[src/rtl/portgroup_mem_initiator_pkg.sv]
// Shared types for the port-group memory initiator: command opcodes and FSM states.
package portgroup_mem_initiator_pkg;

    typedef enum logic [1:0] {
        OpRead  = 2'd0,
        OpWrite = 2'd1,
        OpRmw   = 2'd2,
        OpRsvd  = 2'd3
    } op_e;

    typedef enum logic [2:0] {
        StIdle = 3'd0,
        StRd   = 3'd1,
        StRcap = 3'd2,
        StWr   = 3'd3,
        StWcap = 3'd4,
        StResp = 3'd5
    } state_e;

    localparam logic [7:0] ErrCntMax = 8'hFF;

endpackage

[src/rtl/portgroup_mem_initiator_if.sv]
// Command, memory and response signals of the initiator, with a DUT-side (slave)
// and an environment-side (master) view.
interface portgroup_mem_initiator_if #(
    parameter int unsigned addr_width_p = 13,
    parameter int unsigned data_width_p = 32
);
    logic                    cmd_valid_i;
    logic                    cmd_ready_o;
    logic [1:0]              cmd_op_i;
    logic [addr_width_p-1:0] cmd_addr_i;
    logic [data_width_p-1:0] cmd_wdata_i;
    logic [data_width_p-1:0] cmd_mask_i;

    logic                    mem_ena_o;
    logic [addr_width_p-1:0] mem_addr_o;
    logic                    mem_wena_o;
    logic [data_width_p-1:0] mem_wdata_o;
    logic [data_width_p-1:0] mem_rdata_i;
    logic                    mem_err_i;

    logic                    rsp_valid_o;
    logic                    rsp_ready_i;
    logic [data_width_p-1:0] rsp_rdata_o;
    logic                    rsp_err_o;

    logic                    busy_o;
    logic [7:0]              err_cnt_o;

    modport slave (
        input  cmd_valid_i, cmd_op_i, cmd_addr_i, cmd_wdata_i, cmd_mask_i,
        output cmd_ready_o,
        output mem_ena_o, mem_addr_o, mem_wena_o, mem_wdata_o,
        input  mem_rdata_i, mem_err_i,
        output rsp_valid_o, rsp_rdata_o, rsp_err_o,
        input  rsp_ready_i,
        output busy_o, err_cnt_o
    );

    modport master (
        output cmd_valid_i, cmd_op_i, cmd_addr_i, cmd_wdata_i, cmd_mask_i,
        input  cmd_ready_o,
        input  mem_ena_o, mem_addr_o, mem_wena_o, mem_wdata_o,
        output mem_rdata_i, mem_err_i,
        input  rsp_valid_o, rsp_rdata_o, rsp_err_o,
        output rsp_ready_i,
        input  busy_o, err_cnt_o
    );

endinterface

[src/rtl/portgroup_mem_initiator.sv]
// Single-outstanding memory initiator: READ, WRITE and read-modify-write commands
// are turned into one-cycle memory strobes and a held response.
module portgroup_mem_initiator
    import portgroup_mem_initiator_pkg::*;
#(
    parameter int unsigned addr_width_p = 13,
    parameter int unsigned data_width_p = 32
) (
    input logic                     main_clk_i,
    input logic                     main_rst_i,
    portgroup_mem_initiator_if.slave bus
);

    state_e                  r_state;
    state_e                  w_state_nxt;
    op_e                     r_op;
    logic [addr_width_p-1:0] r_addr;
    logic [data_width_p-1:0] r_wdata;
    logic [data_width_p-1:0] r_mask;
    logic [data_width_p-1:0] r_rsp_rdata;
    logic                    r_rsp_err;
    logic [7:0]              r_err_cnt;

    logic                    w_accept;
    logic                    w_rsp_hs;
    logic                    w_mem_ena;
    logic                    w_mem_wena;
    op_e                     w_cmd_op;

    assign w_cmd_op = op_e'(bus.cmd_op_i);
    assign w_accept = bus.cmd_valid_i && (r_state == StIdle);
    assign w_rsp_hs = bus.rsp_ready_i && (r_state == StResp);

    always_ff @(posedge main_clk_i) begin
        if (main_rst_i) begin
            r_state <= StIdle;
        end else begin
            r_state <= w_state_nxt;
        end
    end

    always_comb begin
        w_state_nxt = r_state;
        w_mem_ena   = 1'b0;
        w_mem_wena  = 1'b0;
        unique case (r_state)
            StIdle: begin
                if (bus.cmd_valid_i) begin
                    unique case (w_cmd_op)
                        OpRead, OpRmw: w_state_nxt = StRd;
                        OpWrite:       w_state_nxt = StWr;
                        OpRsvd:        w_state_nxt = StResp;
                        default:       w_state_nxt = StResp;
                    endcase
                end
            end
            StRd: begin
                w_mem_ena   = 1'b1;
                w_state_nxt = StRcap;
            end
            StRcap: begin
                // A failed read of an RMW never reaches the write phase.
                if ((r_op == OpRmw) && !bus.mem_err_i) begin
                    w_state_nxt = StWr;
                end else begin
                    w_state_nxt = StResp;
                end
            end
            StWr: begin
                w_mem_ena   = 1'b1;
                w_mem_wena  = 1'b1;
                w_state_nxt = StWcap;
            end
            StWcap: begin
                w_state_nxt = StResp;
            end
            StResp: begin
                if (bus.rsp_ready_i) begin
                    w_state_nxt = StIdle;
                end
            end
            default: begin
                w_state_nxt = StIdle;
            end
        endcase
    end

    always_ff @(posedge main_clk_i) begin
        if (main_rst_i) begin
            r_op        <= OpRead;
            r_addr      <= '0;
            r_wdata     <= '0;
            r_mask      <= '0;
            r_rsp_rdata <= '0;
            r_rsp_err   <= 1'b0;
            r_err_cnt   <= '0;
        end else begin
            if (w_accept) begin
                r_op        <= w_cmd_op;
                r_addr      <= bus.cmd_addr_i;
                r_wdata     <= bus.cmd_wdata_i;
                r_mask      <= bus.cmd_mask_i;
                r_rsp_rdata <= '0;
                r_rsp_err   <= (w_cmd_op == OpRsvd);
            end
            if (r_state == StRcap) begin
                r_rsp_rdata <= bus.mem_rdata_i;
                r_rsp_err   <= bus.mem_err_i;
                if (r_op == OpRmw) begin
                    r_wdata <= (bus.mem_rdata_i & ~r_mask) | (r_wdata & r_mask);
                end
            end
            if (r_state == StWcap) begin
                r_rsp_err <= r_rsp_err | bus.mem_err_i;
            end
            if (w_rsp_hs && r_rsp_err && (r_err_cnt != ErrCntMax)) begin
                r_err_cnt <= r_err_cnt + 8'd1;
            end
        end
    end

    assign bus.cmd_ready_o = (r_state == StIdle);
    assign bus.mem_ena_o   = w_mem_ena;
    assign bus.mem_wena_o  = w_mem_wena;
    assign bus.mem_addr_o  = w_mem_ena ? r_addr : '0;
    assign bus.mem_wdata_o = w_mem_wena ? r_wdata : '0;
    assign bus.rsp_valid_o = (r_state == StResp);
    assign bus.rsp_rdata_o = r_rsp_rdata;
    assign bus.rsp_err_o   = r_rsp_err;
    assign bus.busy_o      = (r_state != StIdle);
    assign bus.err_cnt_o   = r_err_cnt;

endmodule

[src/flat_wrapper.sv]
// flat-port wrapper written by rule: the top's interface ports become plain ports
module portgroup_mem_initiator_flat import portgroup_mem_initiator_pkg::*;
#(
    parameter int unsigned addr_width_p = 13,
    parameter int unsigned data_width_p = 32
)
  (main_clk_i, main_rst_i, bus_cmd_valid_i, bus_cmd_op_i, bus_cmd_addr_i, bus_cmd_wdata_i, bus_cmd_mask_i, bus_cmd_ready_o, bus_mem_ena_o, bus_mem_addr_o, bus_mem_wena_o, bus_mem_wdata_o, bus_mem_rdata_i, bus_mem_err_i, bus_rsp_valid_o, bus_rsp_rdata_o, bus_rsp_err_o, bus_rsp_ready_i, bus_busy_o, bus_err_cnt_o);
  portgroup_mem_initiator_if #(.addr_width_p(addr_width_p), .data_width_p(data_width_p)) bus_i ();
  input logic main_clk_i;
  input logic main_rst_i;
  input wire logic [$bits(bus_i.cmd_valid_i)-1:0] bus_cmd_valid_i;
  input wire logic [$bits(bus_i.cmd_op_i)-1:0] bus_cmd_op_i;
  input wire logic [$bits(bus_i.cmd_addr_i)-1:0] bus_cmd_addr_i;
  input wire logic [$bits(bus_i.cmd_wdata_i)-1:0] bus_cmd_wdata_i;
  input wire logic [$bits(bus_i.cmd_mask_i)-1:0] bus_cmd_mask_i;
  output wire logic [$bits(bus_i.cmd_ready_o)-1:0] bus_cmd_ready_o;
  output wire logic [$bits(bus_i.mem_ena_o)-1:0] bus_mem_ena_o;
  output wire logic [$bits(bus_i.mem_addr_o)-1:0] bus_mem_addr_o;
  output wire logic [$bits(bus_i.mem_wena_o)-1:0] bus_mem_wena_o;
  output wire logic [$bits(bus_i.mem_wdata_o)-1:0] bus_mem_wdata_o;
  input wire logic [$bits(bus_i.mem_rdata_i)-1:0] bus_mem_rdata_i;
  input wire logic [$bits(bus_i.mem_err_i)-1:0] bus_mem_err_i;
  output wire logic [$bits(bus_i.rsp_valid_o)-1:0] bus_rsp_valid_o;
  output wire logic [$bits(bus_i.rsp_rdata_o)-1:0] bus_rsp_rdata_o;
  output wire logic [$bits(bus_i.rsp_err_o)-1:0] bus_rsp_err_o;
  input wire logic [$bits(bus_i.rsp_ready_i)-1:0] bus_rsp_ready_i;
  output wire logic [$bits(bus_i.busy_o)-1:0] bus_busy_o;
  output wire logic [$bits(bus_i.err_cnt_o)-1:0] bus_err_cnt_o;
  assign bus_i.cmd_valid_i = bus_cmd_valid_i;
  assign bus_i.cmd_op_i = bus_cmd_op_i;
  assign bus_i.cmd_addr_i = bus_cmd_addr_i;
  assign bus_i.cmd_wdata_i = bus_cmd_wdata_i;
  assign bus_i.cmd_mask_i = bus_cmd_mask_i;
  assign bus_cmd_ready_o = bus_i.cmd_ready_o;
  assign bus_mem_ena_o = bus_i.mem_ena_o;
  assign bus_mem_addr_o = bus_i.mem_addr_o;
  assign bus_mem_wena_o = bus_i.mem_wena_o;
  assign bus_mem_wdata_o = bus_i.mem_wdata_o;
  assign bus_i.mem_rdata_i = bus_mem_rdata_i;
  assign bus_i.mem_err_i = bus_mem_err_i;
  assign bus_rsp_valid_o = bus_i.rsp_valid_o;
  assign bus_rsp_rdata_o = bus_i.rsp_rdata_o;
  assign bus_rsp_err_o = bus_i.rsp_err_o;
  assign bus_i.rsp_ready_i = bus_rsp_ready_i;
  assign bus_busy_o = bus_i.busy_o;
  assign bus_err_cnt_o = bus_i.err_cnt_o;
  portgroup_mem_initiator #(.addr_width_p(addr_width_p), .data_width_p(data_width_p)) u_core (.main_clk_i(main_clk_i), .main_rst_i(main_rst_i), .bus(bus_i));
endmodule
[config.mk]
export PLATFORM = asap7
export DESIGN_NAME = portgroup_mem_initiator_flat
export DESIGN_NICKNAME = d
export VERILOG_FILES = /design/src/rtl/portgroup_mem_initiator_pkg.sv /design/src/rtl/portgroup_mem_initiator_if.sv /design/src/rtl/portgroup_mem_initiator.sv /design/src/flat_wrapper.sv
export SDC_FILE = /design/constraint.sdc
export NUM_CORES = 1
export LEC_CHECK = 0
export BUFFER_PORTS_ARGS = -buffer_cell BUFx2_ASAP7_75t_R
export CAP_MARGIN = 25
export CORE_MARGIN = 0.5
export CORE_UTILIZATION = 40
export CORNER = TC
export DETAILED_ROUTE_END_ITERATION = 8
export GPL_ROUTABILITY_DRIVEN = 0
export HOLD_SLACK_MARGIN = 12.0
export PLACE_DENSITY = 0.63
export RECOVER_POWER = 100
export SLEW_MARGIN = 10
export SYNTH_ARGS = -nofsm -noshare
export SYNTH_HDL_FRONTEND = slang
export SYNTH_SLANG_ARGS = --single-unit
[constraint.sdc]
# times in ps, capacitances in fF
create_clock -name main_clk_i -period 310 [get_ports main_clk_i]
set_input_delay 77.5 -clock main_clk_i [delete_from_list [all_inputs] [get_ports main_clk_i]]
set_output_delay 77.5 -clock main_clk_i [all_outputs]
set_load 1 [all_outputs]
==> results.json <==
{
  "grt.total_usage": 0.0957,
  "clock_skew_ps": 4.95,
  "synthArstFlopShare": 0,
  "rsz0062_at_grt": "yes",
  "die_w_um": 15.8,
  "ys_top_cells_by_area": "DFFHQNx1 (41%), OA21x2 (8.3%), NAND2x1 (8.0%)",
  "syn_to_final_growth_pct": 28.5,
  "syn-cell-area_um2": 87.2,
  "crit_fanout": 21,
  "hpwl_um": 1360,
  "hold_class": "primary input to flip-flop",
  "postRouteAntennaNets": 0,
  "port_buffers": 206,
  "timing.rr.start": "u_core.r_state[1]$_SDFFE_PP0P_",
  "place_area_um2": 102,
  "clkTransAtPathRegs_ps": 15,
  "ff2ff_setup_slack_ps": -20,
  "overflow": 0,
  "avgSynthCellArea_um2": 0.133,
  "relSlewSlack": 0.490,
  "diodes": 0,
  "violations": "negative setup slack",
  "worstMarginPinSlew_ps": 163,
  "max_cap_viol_count": 0,
  "cp-start-kind": "flip-flop",
  "clkLatencyLatePin_ps": 83,
  "worstHoldStart": "bus_mem_rdata_i[28]",
  "fmax_mhz": 2850,
  "end_kind": "primary output",
  "syn_nets": 769,
  "synthCells": 653,
  "drc_errors": 0,
  "powerDensity_nw_per_um2": 14300,
  "yosys_most_used_dff": "DFFHQNx1",
  "dieArea_um2": 248,
  "drv_slew": 0,
  "cts_tree": "done",
  "start_util": 0.407,
  "final.setup.tns_ps": -2190,
  "worst_hold_path.endpoint": "u_core.bus.rsp_rdata_o[28]$_SDFFE_PP0P_",
  "root_buffer": "BUFx4",
  "required_ps": 233,
  "path_cells": "INVx1 -> OR3x1 -> BUFx10 -> NOR2x1 -> BUFx2",
  "vias": 6816,
  "max_stage_delay_ps": 55,
  "coreArea_um2": 214,
  "postLayoutCoreUtil": 0.523,
  "cts_buffer_depth": 2,
  "numCtsBuffers": 17,
  "fp-row-count": 54,
  "wl_per_cell_um": 2.08,
  "grt_max_degree": 89,
  "synth_seq_area_share": 0.411,
  "hold_viol_final": 0,
  "reg2regPathDepth": 10,
  "final_nets": 977,
  "vdd_drop_max_mv": 3.98,
  "synth_commonest_cells": "DFFHQNx1 (123), NAND2x1 (80), OA21x2 (71)",
  "synth_cell_types": 29,
  "status": "complete, but fails checks",
  "path_class": "flip-flop to primary output",
  "yosysMostFrequentCell": "DFFHQNx1",
  "ys_ff_latch": 123,
  "grt_pass1_vias": 6618,
  "fin_crit_ps": 351,
  "drt_wl_total_um": 2050,
  "fin_crit_sh": 1.13,
  "design_area_um2": 112,
  "yosys_warnings": 1,
  "layout.cells.non_filler": 982,
  "whs_ps": 22.2,
  "place_inst": 929,
  "fillers": 1121,
  "clock_sinks": 123,
  "via_per_inst": 6.94,
  "multi_input_area_um2": 43.9,
  "synth_top_area_share": 0.411,
  "reg2reg_to": "u_core.bus.rsp_err_o$_SDFFE_PP0P_",
  "seq_area_um2": 35.9,
  "io_pins": 207,
  "drtIter0Drc": 167,
  "die_h_um": 15.8,
  "yosysTopAreaCell": "DFFHQNx1",
  "hold_depth": 3,
  "final_layout_size_suffix_gt1_frac": 0.485,
  "crit_family": "buffers and inverters",
  "power_leakage_uw": 0.106,
  "worst_slack_ps": -40.5,
  "arrival_ps": 273,
  "cpMaxStageDelayCell": "DFFHQNx1",
  "h-tree-depth": 4,
  "setup_viol": 126,
  "grt_pass1_wl_um": 3050,
  "dr.pass1.iters": 4,
  "crit_buf_inv": 3
}
[worst reg2reg max path, stage by stage, from the launching register on]
cell and delay (ps):
DFFHQNx2 58, BUFx2 34, AND3x1 47, BUFx5 32, BUFx6f 17, NAND2x2 12, BUFx6f 23, BUFx6f 20
BUFx16f 23, AO21x1 22, OA211x2 34
[layout by cell type (no fill, tap or decap), drive strengths merged, types with 2 or more instances in the layout]
| cell | Yosys | final |
|---|---|---|
| AO32 | 2 | 2 |
| INV | 53 | 56 |
| DFFHQN | 123 | 123 |
| OR4 | 3 | 3 |
| OA211 | 51 | 51 |
| NAND2 | 81 | 81 |
| AND3 | 41 | 41 |
| OR5 | 3 | 3 |
| AO21 | 6 | 6 |
| OR2 | 2 | 2 |
| OAI21 | 2 | 2 |
| AOI22 | 32 | 32 |
| AND5 | 4 | 4 |
| BUF | 55 | 273 |
| AND2 | 2 | 2 |
| OR3 | 35 | 35 |
| OA21 | 71 | 71 |
| NOR2 | 51 | 51 |
| AOI21 | 33 | 33 |
[sequential cells by signal, indices dropped and copies added (netlist names)]
register,flops
u_core.r_state,3
u_core.bus.err_cnt_o,8
u_core.bus.rsp_err_o,1
u_core.r_addr,13
u_core.r_mask,32
u_core.bus.rsp_rdata_o,32
u_core.r_op,2
u_core.r_wdata,32
[area by class of cell]
cell class / count / area share
flip-flops and latches: 123 / 0.320
multi-input cells: 422 / 0.392
inverters: 53 / 0.0219
clock buffers: 29 / 0.0458
well taps: 108 / 0.0281
repair buffers: 244 / 0.190
clock inverters: 3 / 0.00195
[per-layer routing]
layer,GRT usage,wire [um],vias to the layer above
M3,0.185,972,419
M2,0.214,790,3595
M4,0.0384,203,130
M5,0.0305,81,0
M6,0,0,0
M1,-,-,2672
M7,0,0,-
[worst max-delay path by stage]
stage / startpoint / end / slack (ps) / cells past startpoint
2_1_floorplan: u_core.r_state[2]$_SDFFE_PP0P_ / bus_mem_wdata_o[10] / 28 / 6
3_3_place_gp: u_core.r_state[1]$_SDFFE_PP0P_ / bus_mem_wdata_o[31] / 30 / 4
3_5_place_dp: u_core.r_state[0]$_SDFFE_PP0P_ / bus_mem_addr_o[11] / 22 / 5
4_1_cts: u_core.r_state[2]$_SDFFE_PP0P_ / bus_mem_wdata_o[18] / -38 / 5
5_1_grt: u_core.r_state[2]$_SDFFE_PP0P_ / bus_mem_wdata_o[11] / -54 / 5
6_report: u_core.r_state[2]$_SDFFE_PP0P_ / bus_mem_wdata_o[18] / -41 / 5
[where the power goes]
group | total, uW | internal (uW) | leakage [uW] | switching (uW)
registers | 644 | 582 | 0.0277 | 62.8
clock network | 524 | 334 | 0.00765 | 190
logic | 431 | 228 | 0.0711 | 203
total | 1600 | 1140 | 0.106 | 456
[cells by family after synthesis]
family / count (synthesis) / share of synthesized area
buffers and inverters: 108 / 0.0952
and+or+nand+nor: 224 / 0.231
AOI/OAI and AO/OA: 198 / 0.262
DFF: 123 / 0.411
[per-stage QoR]
stage,power [uW],setup WS (ps)
floorplan,967,27.9
global placement,1000,30.3
detailed placement,1010,22.4
CTS,1560,-37.9
global route,1650,-53.5
finish,1600,-40.5
[repair_timing]
item                                    4_1_cts  5_1_grt
setup buffers                                 9        8
resized for setup                            39       27
gates cloned                                  1        7
pin swaps                                     1        8
endpoints found under the setup margin       50      129
hold buffers                                  0        0
Note: power is estimated with default switching activity, not from simulation.
